$ cat config.mk
export PLATFORM = ihp-sg13g2
export DESIGN_NAME = climate_monitor
export DESIGN_NICKNAME = d
export VERILOG_FILES = /design/src/rtl/climate_monitor.sv
export SDC_FILE = /design/constraint.sdc
export NUM_CORES = 1
export LEC_CHECK = 0
export ABC_AREA = 1
export BUFFER_PORTS_ARGS = -buffer_cell sg13g2_buf_1
export CAP_MARGIN = 20
export CORE_MARGIN = 20
export CORE_UTILIZATION = 53
export DETAILED_ROUTE_END_ITERATION = 6
export GPL_TIMING_DRIVEN = 0
export PLACE_DENSITY = 0.78
export SLEW_MARGIN = 20
export SYNTH_ARGS = -nofsm -noshare
export SYNTH_HDL_FRONTEND = slang
export SYNTH_SLANG_ARGS = --single-unit
export TNS_END_PERCENT = 100
$ cat constraint.sdc
create_clock -name PCLK -period 1.09 [get_ports PCLK]
set_clock_uncertainty 0.05 [all_clocks]
set_input_delay 0 -clock PCLK [delete_from_list [all_inputs] [get_ports PCLK]]
set_output_delay 0 -clock PCLK [all_outputs]
set_load 0.01 [all_outputs]
$ cat src/rtl/climate_monitor.sv
// climate_monitor: APB slave buffering DHT11 humidity/temperature samples in a
// circular FIFO, with temperature alarm hysteresis and a level interrupt.
// Optional feature: define CLIMATE_MONITOR_MINMAX_EN to add TEMP_MIN/TEMP_MAX
// tracking registers at 0x14/0x18 (otherwise those addresses read 0).
module climate_monitor #(
  parameter int FIFO_DEPTH = 8,
  parameter int DATA_W     = 14
) (
  input  logic              PCLK,
  input  logic              PRESET,
  input  logic [31:0]       PADDR,
  input  logic              PSEL,
  input  logic              PENABLE,
  input  logic              PWRITE,
  input  logic [31:0]       PWDATA,
  output logic [31:0]       PRDATA,
  output logic              PREADY,
  input  logic              sample_valid,
  input  logic [DATA_W-1:0] humidity,
  input  logic [DATA_W-1:0] temperature,
  output logic              irq
);

  localparam int AW = $clog2(FIFO_DEPTH);
  localparam int CW = AW + 1;

  logic [4:0]          addr;
  logic                access;
  logic                wr_en;
  logic                rd_en;
  logic                push;
  logic                pop;
  logic                full;
  logic                empty;
  logic                overflow;
  logic [15:0]         temp16;
  logic [15:0]         hum16;
  logic [2*DATA_W-1:0] rd_entry;
  logic [31:0]         rdata;

  logic [2*DATA_W-1:0] mem [FIFO_DEPTH];
  logic [AW-1:0]       wr_ptr;
  logic [AW-1:0]       rd_ptr;
  logic [CW-1:0]       count;

  logic                ctrl_enable;
  logic                ctrl_irq_en;
  logic [15:0]         temp_hi;
  logic [15:0]         temp_lo;
  logic                ovf;
  logic                alarm;

  logic                unused_bits;

  assign addr     = PADDR[4:0];
  assign access   = PSEL & PENABLE;
  assign wr_en    = access & PWRITE;
  assign rd_en    = access & ~PWRITE;
  assign full     = (count == CW'(FIFO_DEPTH));
  assign empty    = (count == '0);
  assign push     = sample_valid & ctrl_enable;
  // A pop on an empty FIFO is swallowed so pointers and count stay put.
  assign pop      = rd_en & (addr == 5'h08) & ~empty;
  // Simultaneous pop frees a slot, so only a lone push into a full FIFO drops data.
  assign overflow = push & full & ~pop;
  assign temp16   = 16'(temperature);
  assign hum16    = 16'(humidity);
  assign rd_entry = mem[rd_ptr];
  assign PREADY   = access;
  assign PRDATA   = access ? rdata : 32'h0;

  assign unused_bits = ^{PADDR[31:5], PWDATA[31:16]};

  // Sample storage; contents carry no reset since they are invalid until pushed.
  always_ff @(posedge PCLK) begin
    if (push) mem[wr_ptr] <= {temperature, humidity};
  end

  // FIFO pointers and occupancy, with oldest-entry overwrite on overflow.
  always_ff @(posedge PCLK or posedge PRESET) begin
    if (PRESET) begin
      wr_ptr <= '0;
      rd_ptr <= '0;
      count  <= '0;
    end else begin
      if (push) wr_ptr <= wr_ptr + 1'b1;
      if (pop || overflow) rd_ptr <= rd_ptr + 1'b1;
      if (push && !pop && !full) count <= count + 1'b1;
      else if (pop && !push) count <= count - 1'b1;
    end
  end

  // Control and threshold registers written over APB.
  always_ff @(posedge PCLK or posedge PRESET) begin
    if (PRESET) begin
      ctrl_enable <= 1'b0;
      ctrl_irq_en <= 1'b0;
      temp_hi     <= 16'hFFFF;
      temp_lo     <= 16'h0000;
    end else if (wr_en) begin
      case (addr)
        5'h00: begin
          ctrl_enable <= PWDATA[0];
          ctrl_irq_en <= PWDATA[1];
        end
        5'h0C:   temp_hi <= PWDATA[15:0];
        5'h10:   temp_lo <= PWDATA[15:0];
        default: ;
      endcase
    end
  end

  // Overflow flag: a new overflow wins over a same-cycle W1C clear.
  always_ff @(posedge PCLK or posedge PRESET) begin
    if (PRESET) ovf <= 1'b0;
    else if (overflow) ovf <= 1'b1;
    else if (wr_en && addr == 5'h04 && PWDATA[7]) ovf <= 1'b0;
  end

  // Alarm hysteresis re-evaluated only when a sample is accepted.
  always_ff @(posedge PCLK or posedge PRESET) begin
    if (PRESET) alarm <= 1'b0;
    else if (push) begin
      if (temp16 > temp_hi) alarm <= 1'b1;
      else if (temp16 < temp_lo) alarm <= 1'b0;
    end
  end

  // Registered interrupt, lagging the alarm/overflow state by one cycle.
  always_ff @(posedge PCLK or posedge PRESET) begin
    if (PRESET) irq <= 1'b0;
    else irq <= ctrl_irq_en & (alarm | ovf);
  end

`ifdef CLIMATE_MONITOR_MINMAX_EN
  logic [15:0] temp_min;
  logic [15:0] temp_max;

  // Running min/max of accepted temperatures; any write to either re-arms both.
  always_ff @(posedge PCLK or posedge PRESET) begin
    if (PRESET) begin
      temp_min <= 16'hFFFF;
      temp_max <= 16'h0000;
    end else if (wr_en && (addr == 5'h14 || addr == 5'h18)) begin
      temp_min <= 16'hFFFF;
      temp_max <= 16'h0000;
    end else if (push) begin
      if (temp16 < temp_min) temp_min <= temp16;
      if (temp16 > temp_max) temp_max <= temp16;
    end
  end
`endif

  // Read data mux; unmapped addresses and an empty DATA read return zero.
  always_comb begin
    rdata = 32'h0;
    case (addr)
      5'h00: rdata = {30'h0, ctrl_irq_en, ctrl_enable};
      5'h04: rdata = {23'h0, alarm, ovf, full, empty, 5'(count)};
      5'h08: if (!empty) rdata = {16'(rd_entry[2*DATA_W-1:DATA_W]),
                                  16'(rd_entry[DATA_W-1:0])};
      5'h0C: rdata = {16'h0, temp_hi};
      5'h10: rdata = {16'h0, temp_lo};
`ifdef CLIMATE_MONITOR_MINMAX_EN
      5'h14: rdata = {16'h0, temp_min};
      5'h18: rdata = {16'h0, temp_max};
`endif
      default: rdata = 32'h0;
    endcase
  end

  logic unused_hum16;
  assign unused_hum16 = ^hum16;

endmodule

==> summary.md, run 1 <==
| Metric | Value |
|---|---|
| Hold Path Depth | 3 |
| Post-DP HPWL | 51700 µm |
| Syn avg cell area | 15.7 µm² |
| Pleak | 909 nW |
| Share of post-route cells with drive strength above 1 | 0.279 |
| # H-tree levels | 3 |
| Layout Nets | 2283 |
| Clock root cell | buf_8 |
| Tap cells | 0 |
| Post-Syn Instances | 1522 |
| Final Hold Viols | 0 |
| CTS Buf Count | 43 |
| Placed cell count | 1946 |
| Most common cell in the synthesized netlist | nand2_1 |
| Worst flop-to-flop path endpoint | wr_ptr[2] |
| Setup ws final | -822 ps |
| Clk sinks | 271 |
| Critical Path End | PRDATA[10] |
| Grt total ovfl | 0 |
| Critical Path AT | 1860 ps |
| ANT cells | 0 |
| WS Path Type | reg -> out |
| Layout Cells excl Fill | 2190 |
| Peak supply drop | 23.4 mV |
| Violated checks | setup timing |
| Syn Std Cell Area | 23900 µm² |
| Distinct cells, synth | 33 |
| Area of the multi-input gates | 10100 µm² |
| Yosys reg bits | 271 |
| Commonest cells post-synth | 328 x nand2_1, 271 x dfrbpq_1, 260 x o21ai_1 |
| Highest metal used | Metal5 |
| Fin crit share | 1.75 |
| Initial DRC Count | 2848 |
| Area grow syn2layout | 56.9% |
| CP Launch Type | flip-flop |
| RSZ-0062 raised after global routing | yes |
| Antenna violations before repair | 0 |
| CP startpoint | rd_ptr[1] |
| Num ports | 132 |
| FF+latch area | 13300 µm² |
| Synth top area share | 0.557 |
| Post-DRT Antenna Nets | 0 |
| Pin count of the biggest net entering global routing | 9 |
| Die Span Y | 252 µm |
| CP max FO | 8 |
| Vias in the first global route | 14515 |
| Die W | 252 µm |
| Worst-margin pin slew | 380 ps |
| Final min period | 1910 ps |
| Routed WL | 111000 µm |
| DR vias/cell | 7.99 |
| Die Footprint | 63600 µm² |
| CTS tree | built |
| DRC viols | 0 |
| Max-slew violations | 0 |
| Core box area | 44000 µm² |
| # port buffers | 86 |
| Routability cong. | 0.545 |
| DRT Pass-1 Iters | 7 |
| Worst setup EP type | output port |
| WL/cell | 50.7 µm |
| WL Metal4 | 26700 µm |
| Slew HR | 0.848 |
| Worst hold-check path type | in -> reg |
| Sequential fraction of the synthesis area | 0.557 |
| Power Dens Cells | 893 nW/µm² |
| Fillcell total | 936 |
| CTS clk-pin slew, worst paths | 30 ps |
| Total track usage | 0.176 |
| RR Startpoint | ctrl_enable |
| Setup TNS | -101420 ps |
| Clk Latency, worst-skew pair | 320 ps |
| Yosys warns | 1 |
| Wire length on Metal2 | 39900 µm |
| Wire length on Metal3 | 41700 µm |
| Max-fanout violation count | 0 |
| R2R depth | 16 |
| Fmax | 523 MHz |
| Outcome | complete, but fails checks |
| R2R Setup Slk | -660 ps |
| Max Cap Violations | 0 |
| Top FF cell, synth | dfrbpq_1 |
| Via count | 17505 |
| First-pass GRT wire length | 124000 µm |
| Crit path required time | 1040 ps |
| Initial Util | 0.542 |
| Top cells by area, synth | dfrbpq_1 56%, nand2_1 10%, o21ai_1 9.9% |
| Largest area contributor in the netlist | dfrbpq_1 |
| Clock tree buffer depth | 3 |
| Num rows | 55 |
| Setup violations, final | 269 |
flip-flops by register name, indices dropped and copies added (netlist names):
name and cells:
alarm 1, count 4, ctrl_enable 1, ctrl_irq_en 1, irq 1, mem 224, ovf 1, rd_ptr 3
temp_hi 16, temp_lo 16, wr_ptr 3
critical path, cell delays in order, from the launching register on:
cell	delay, ps
dfrbpq_2	210
inv_4	60
nor2_2	100
buf_1	110
buf_2	130
buf_8	110
a21oi_1	110
nand3_1	110
nand3_1	330
a21oi_2	140
buf_2	120
power by group:
part,internal (mW),total [mW],switching (mW)
clock,5.93,9.43,3.50
sequential,15.5,16.5,0.970
combinational,3.15,7.53,4.38
total,24.6,33.4,8.85
kinds of logic after synthesis:
| kind of cell | synth area share |
|---|---|
| simple gates | 0.225 |
| compound gates | 0.154 |
| flops | 0.557 |
| buf+inv | 0.0549 |
| xor+xnor | 0.00426 |
| mux | 0.00532 |
| other cells | 0.000608 |
per-layer routing:
metal   vias to the layer above  GRT usage
Metal1                     6432          -
Metal2                     8054      0.418
Metal3                     2701      0.244
Metal4                      318     0.0628
Metal5                        -    0.00440
layout make-up:
type	count	area share
Buffer	91	0.0602
Clock buffer	49	0.0541
Clock inverter	1	0.000145
Inverter	92	0.0145
Multi-Input combinational cell	1055	0.269
Sequential cell	271	0.356
Tie cell	226	0.0438
Timing Repair Buffer	405	0.203
placed cells by master (no fill, tap or decap), drive strengths merged:
cell and instances:
dfrbpq 271, nand2b 106, nor2b 9, nand3b 2, xnor2 7, tiehi 224
and3 12, dlygate4sd3 44, nor3 10, tielo 2, nand4 2, buf 501
and2 2, o21ai 260, nor4 2, a22oi 47, inv 93, a21oi 66
nand2 335, a21o 2, mux2 7, a221oi 11, nor2 53, nand3 122
worst min path at each step:
stage                     start    endpoint  slack (ps)
floorplan             PWDATA[0]  temp_hi[0]          30
global placement      PWDATA[4]  temp_hi[4]         110
detailed placement    PWDATA[3]  temp_hi[3]         110
CTS                 humidity[5]   mem[0][5]           2
global route        humidity[5]   mem[2][5]          20
finish              humidity[5]   mem[5][5]          50
through the flow:
step,util,power (mW),area [µm²],setup slack [ps],hold WS [ps]
after detailed placement,0.612,20.1,26900,-1020,110
after CTS,0.772,30.6,34000,-602,1.90
after floorplan,-,18.5,25500,0.472,31.5
after global routing,0.851,33.7,37400,-926,22.3
final,0.851,33.4,37400,-822,45.8
after global placement,0.593,19.6,26100,-613,109
what timing repair did:
| item | 4_1_cts | 5_1_grt |
|---|---|---|
| gates cloned | 0 | 0 |
| endpoints found under the setup margin | 267 | 295 |
| hold buffers | 44 | 0 |
| resized for setup | 536 | 409 |
| setup buffers | 106 | 93 |
| pin swaps | 40 | 53 |
| endpoints found under the hold margin | 155 | 0 |
Note: power is estimated with default switching activity, not from simulation.
==> inputs of run 2 (changes only) <==
==> constraint.sdc (replaced) <==
create_clock -name PCLK -period 1.09 [get_ports PCLK]
set_clock_uncertainty 0.05 [all_clocks]
set_input_delay 0.0545 -clock PCLK [delete_from_list [all_inputs] [get_ports PCLK]]
set_output_delay 0.0545 -clock PCLK [all_outputs]
set_load 0.01 [all_outputs]
==> summary.md, run 2 (synthesis results as in run 1) <==
| Metric | Value |
|---|---|
| Worst-margin pin slew | 408 ps |
| Sw Ratio | 0.265 |
| Post-DP HPWL | 50900 µm |
| Clk Latency, worst-skew pair | 330 ps |
| Die Span Y | 252 µm |
| # port buffers | 86 |
| Via count | 17326 |
| Fin crit share | 1.77 |
| Worst flop-to-flop path endpoint | mem[1][4] |
| Share of post-route cells with drive strength above 1 | 0.249 |
| WS Path Type | reg -> out |
| Slew HR | 0.837 |
| CP startpoint | rd_ptr[0] |
| Crit path required time | 990 ps |
| Core box area | 44000 µm² |
| Max-fanout violation count | 0 |
| R2R depth | 12 |
| Setup violations, final | 291 |
| Commonest non-fill, non-tap cell in the layout | o21ai_1 |
| DRC viols | 0 |
| Fmax | 517 MHz |
| Worst setup EP type | output port |
| Max-slew violations | 0 |
| Power Dens Cells | 923 nW/µm² |
| CTS Buf Count | 43 |
| Routability cong. | 0.544 |
| Layout Nets | 2276 |
| CTS clk-pin slew, worst paths | 30 ps |
| Tap cells | 0 |
| Seq pwr share | 0.481 |
| Setup ws final | -844 ps |
| Final Hold Viols | 0 |
| Int Power | 25.1 mW |
| Critical Path AT | 1830 ps |
| Outcome | complete, but fails checks |
| Tot Pwr | 34.2 mW |
| Top flop regs | mem (224), temp_hi (16), temp_lo (16) |
| WL/cell | 49.8 µm |
| First-pass GRT wire length | 112000 µm |
| Total track usage | 0.157 |
| Clock tree buffer depth | 3 |
| Placed Area | 26900 µm² |
| Vias in the first global route | 13614 |
| Pleak | 931 nW |
| DR vias/cell | 7.94 |
| Final min period | 1930 ps |
| RR Startpoint | ctrl_enable |
| Commonest cells after routing, fill and taps aside | 260 x o21ai_1, 255 x dfrbpq_1, 224 x tiehi, 206 x nand2_1, 176 x buf_1 |
| ANT cells | 0 |
| Largest register FFs | 224 |
| Pin count of the biggest net entering global routing | 9 |
| Max Cap Violations | 0 |
| Worst hold-check path type | in -> reg |
| Antenna violations before repair | 0 |
| Clk sinks | 271 |
| Switching power of the nets | 9.05 mW |
| CP max FO | 7 |
| DRT Pass-1 Iters | 5 |
| Die W | 252 µm |
| Largest register by flop count | mem |
| Setup TNS | -93540 ps |
| Area grow syn2layout | 55.1% |
| Num rows | 55 |
| Die Footprint | 63600 µm² |
| CP Launch Type | flip-flop |
| Fin area | 37000 µm² |
| Violated checks | setup timing |
| R2R Setup Slk | -610 ps |
| Post-DRT Antenna Nets | 0 |
| Initial DRC Count | 3142 |
| Critical Path End | PRDATA[10] |
| Num ports | 132 |
| Routed WL | 109000 µm |
| Clock power share | 0.278 |
| # H-tree levels | 3 |
| Power share of the combinational group | 0.240 |
| Grt total ovfl | 0 |
| Initial Util | 0.542 |
| Peak supply drop | 19.8 mV |
| Clock root cell | buf_8 |
| RSZ-0062 raised after global routing | yes |
| CTS tree | built |
## run 2: cell count changes in the layout (fill, tap and decap cells not counted), moves of 3 or more
cell / previous run / this run
a21oi_1: 50 / 46
a21oi_2: 16 / 20
buf_1: 152 / 176
buf_2: 79 / 71
buf_4: 26 / 19
dfrbpq_1: 252 / 255
dfrbpq_2: 19 / 16
dlygate4sd3_1: 44 / 29
inv_2: 14 / 11
nand2_1: 158 / 206
nand2_2: 177 / 129
## run 2: through the flow
step | hold WS, ps | setup WS (ps) | utilization | std cells
5_1_grt | 11.9 | -904 | 0.841 | 2183
4_1_cts | 1.26 | -631 | 0.735 | 2065
6_report | 37.5 | -844 | 0.841 | 2183
2_1_floorplan | 86.0 | 0.472 | - | 1746
3_3_place_gp | 162 | -666 | 0.593 | 1832
3_5_place_dp | 162 | -1060 | 0.612 | 1946
## run 2: what timing repair did
| item | in CTS | in global routing |
|---|---|---|
| resized for setup | 420 | 451 |
| setup endpoints to repair | 266 | 285 |
| setup buffers | 49 | 133 |
| pin swaps | 41 | 74 |
| endpoints found under the hold margin | 70 | 1 |
| hold buffers | 28 | 1 |
## run 2: area by class of cell
cell class	count	area, µm²
Timing Repair Buffer	395	7080
Clock buffer	49	2030
Sequential cell	271	13300
Fill cell	968	7000
Inverter	92	543
Multi-Input combinational cell	1055	9890
Buffer	94	2510
Tie cell	226	1640
Clock inverter	1	5.44
## run 2: how the worst min path moves through the flow
stage / to / slack (ps) / cells past startpoint / startpoint
after floorplan: temp_hi[0] / 90 / 1 / PWDATA[0]
after global placement: temp_hi[3] / 160 / 2 / PWDATA[3]
after detailed placement: temp_hi[3] / 160 / 2 / PWDATA[3]
after CTS: mem[7][25] / 1 / 3 / temperature[11]
after global routing: mem[4][10] / 10 / 3 / humidity[10]
final: mem[4][10] / 40 / 3 / humidity[10]
## run 2: layer usage
metal   global-route usage  wire (µm)  vias to the layer above
Metal5             0.00370       1940                        -
Metal4              0.0388      25400                      254
Metal3               0.225      40900                     2592
Metal2               0.380      40400                     8058
Metal1                   -          -                     6422
## run 2: power groups by stage
| stage | Sequential, mW | Combinational (mW) | Clock (mW) |
|---|---|---|---|
| 6_report | 16.5 | 8.21 | 9.51 |
| 5_1_grt | 16.5 | 8.33 | 9.62 |
| 4_1_cts | 16.0 | 5.43 | 8.93 |
| 3_5_place_dp | 16.1 | 3.95 | 0 |
| 3_3_place_gp | 16.1 | 3.49 | 0 |
| 2_1_floorplan | 15.9 | 2.57 | 0 |
## run 2: worst max-delay path, cell delays in order (launching register included)
cell and delay, ps:
dfrbpq_2 200, buf_8 90, nor2_2 80, buf_2 100
buf_8 80, buf_16 70, buf_16 70, a22oi_1 90
nand3_1 70, nand3_1 350, a21oi_2 160, buf_2 120
==> inputs of run 3 (changes only) <==
--- a/config.mk
+++ b/config.mk
@@ -9,10 +9,10 @@
 export BUFFER_PORTS_ARGS = -buffer_cell sg13g2_buf_1
 export CAP_MARGIN = 20
 export CORE_MARGIN = 20
-export CORE_UTILIZATION = 53
+export CORE_UTILIZATION = 61
 export DETAILED_ROUTE_END_ITERATION = 6
 export GPL_TIMING_DRIVEN = 0
-export PLACE_DENSITY = 0.78
+export PLACE_DENSITY = 0.85
 export SLEW_MARGIN = 20
 export SYNTH_ARGS = -nofsm -noshare
 export SYNTH_HDL_FRONTEND = slang
==> constraint.sdc (replaced) <==
create_clock -name PCLK -period 2.3 [get_ports PCLK]
set_clock_uncertainty 0.05 [all_clocks]
set_input_delay 0.115 -clock PCLK [delete_from_list [all_inputs] [get_ports PCLK]]
set_output_delay 0.115 -clock PCLK [all_outputs]
set_load 0.01 [all_outputs]
==> summary.md, run 3 (synthesis results as in run 1) <==
| Metric | Value |
|---|---|
| Outcome | finished clean |
| Largest register FFs | 224 |
| Wire length on Metal2 | 30200 µm |
| Critical Path AT | 2030 ps |
| Commonest non-fill, non-tap cell in the layout | nand2_1 |
| Post-DP HPWL | 51400 µm |
| # H-tree levels | 3 |
| Pleak | 734 nW |
| Fin area | 29300 µm² |
| Die W | 238 µm |
| Worst-margin pin slew | 336 ps |
| Setup TNS | 0 ps |
| Placed Area | 26900 µm² |
| ANT cells | 0 |
| Max Cap Violations | 0 |
| Wire length on Metal3 | 29200 µm |
| Num ports | 132 |
| Clock root cell | buf_8 |
| Vias in the first global route | 12524 |
| Buf/Inv on CP | 7 |
| DRC viols | 0 |
| Initial Util | 0.627 |
| DRT Pass-1 Iters | 5 |
| Worst hold-check path type | in -> reg |
| RSZ-0062 raised after global routing | no |
| Fin crit share | 0.953 |
| CTS Buf Count | 43 |
| Routability cong. | 0.543 |
| Slowest-stage cell, CP | nand3_1 |
| Worst setup EP type | output port |
| Share of post-route cells with drive strength above 1 | 0.0536 |
| Crit path required time | 2130 ps |
| # port buffers | 86 |
| Setup ws final | 109 ps |
| Layout Nets | 2108 |
| Antenna violations before repair | 0 |
| Fmax | 456 MHz |
| Die Span Y | 238 µm |
| Slowest stage delay, CP | 300 ps |
| Final Hold Viols | 0 |
| Num rows | 51 |
| WL/cell | 34.0 µm |
| Clock tree buffer depth | 3 |
| Setup violations, final | 0 |
| First-pass GRT wire length | 99200 µm |
| Pin count of the biggest net entering global routing | 9 |
| Min Hold Slack | 26.7 ps |
| Routed WL | 68500 µm |
| Largest delay share family, worst path | buffers and inverters |
| Die Footprint | 56500 µm² |
| CP max FO | 8 |
| Grt total ovfl | 0 |
| Via count | 13417 |
| DR vias/cell | 6.66 |
| Layout Cells excl Fill | 2015 |
| Commonest cells after routing, fill and taps aside | 327 x nand2_1, 273 x buf_1, 271 x dfrbpq_1, 260 x o21ai_1, 224 x tiehi |
| Post-DRT Antenna Nets | 0 |
| Max-slew violations | 0 |
| CTS tree | built |
| Max-fanout violation count | 0 |
| Clk sinks | 271 |
| Clk Latency, worst-skew pair | 310 ps |
| WL Metal4 | 8390 µm |
| Crit path top cell by count | buf_2 |
| Peak supply drop | 8.72 mV |
| Top flop regs | mem (224), temp_hi (16), temp_lo (16) |
| Placed cell count | 1947 |
| CP Launch Type | flip-flop |
| Initial DRC Count | 1325 |
| Slew HR | 0.866 |
| Area grow syn2layout | 22.8% |
| Total track usage | 0.155 |
| Tap cells | 0 |
| Largest register by flop count | mem |
| Core box area | 38000 µm² |
| Crit-path cells | buf_2 -> buf_2 -> nor2_1 -> buf_2 -> buf_4 -> buf_2 -> buf_4 -> a22oi_1 -> nand3_1 -> nand3_1 -> a21oi_2 -> buf_1 |
| CTS clk-pin slew, worst paths | 30 ps |
| WS Path Type | reg -> out |
| Place WS | 72.1 ps |
| Final min period | 2190 ps |
| Power Dens Cells | 476 nW/µm² |
==> run 3: cell types whose count changed in the layout (fill, tap and decap cells not counted), moves of 11 or more <==
cell,change
buf_1,+97
dlygate4sd3_1,-13
buf_16,-108
a21oi_2,-15
dfrbpq_2,-16
dfrbpq_1,+16
nand2_1,+121
nand2_2,-121
buf_4,-14
a21oi_1,+15
inv_1,+11
buf_8,-85
buf_2,-45
==> run 3: worst paths after layout <==
check / end / slack (ps) / from / cells after the start
max in group asynchronous: alarm / 1080 / PRESET / 6
hold reg to reg: mem[1][15] / 240 / mem[1][15] / 2
setup reg to reg: mem[1][23] / 440 / ctrl_enable / 8
min in group asynchronous: temp_hi[12] / 190 / PRESET / 3
hold / removal: wr_ptr[0] / 30 / sample_valid / 3
setup / recovery: PRDATA[10] / 110 / rd_ptr[0] / 12
==> run 3: through the flow <==
| stage | utilization | power [mW] |
|---|---|---|
| 6_report | 0.771 | 14.0 |
| 5_1_grt | 0.771 | 14.2 |
| 4_1_cts | 0.769 | 13.8 |
| 3_5_place_dp | 0.708 | 9.52 |
| 3_3_place_gp | 0.686 | 9.26 |
| 2_1_floorplan | - | 8.77 |
==> run 3: cell type report <==
class / count / area [µm²]
Sequential cell: 271 / 13300
Multi-Input combinational cell: 1055 / 9280
Fill cell: 1585 / 8720
Clock buffer: 49 / 2030
Timing Repair Buffer: 219 / 1770
Tie cell: 226 / 1640
Buffer: 102 / 806
Inverter: 92 / 508
Clock inverter: 1 / 5.44
==> run 3: power by group <==
group | switching [mW] | internal, mW
Combinational | 1.37 | 0.704
Clock | 1.47 | 2.80
Sequential | 0.281 | 7.33
==> run 3: what timing repair did <==
| item | in CTS | in global routing |
|---|---|---|
| hold buffers | 15 | 1 |
| resized for setup | 10 | 9 |
| hold endpoints to repair | 32 | 1 |
| setup buffers | 0 | 2 |
| endpoints found under the setup margin | 13 | 10 |
| pin swaps | 1 | 6 |
==> run 3: routing by layer <==
| metal | global-route usage | share of wire | vias to the layer above |
|---|---|---|---|
| Metal5 | 0.00224 | 0.0092 | - |
| Metal4 | 0.0216 | 0.12 | 58 |
| Metal3 | 0.234 | 0.43 | 1061 |
| Metal2 | 0.379 | 0.44 | 6225 |
| Metal1 | - | - | 6073 |
==> run 3: worst min-delay path, stage by stage <==
cell	delay [ps]
buf_1	60
nand2_2	90
xnor2_1	80
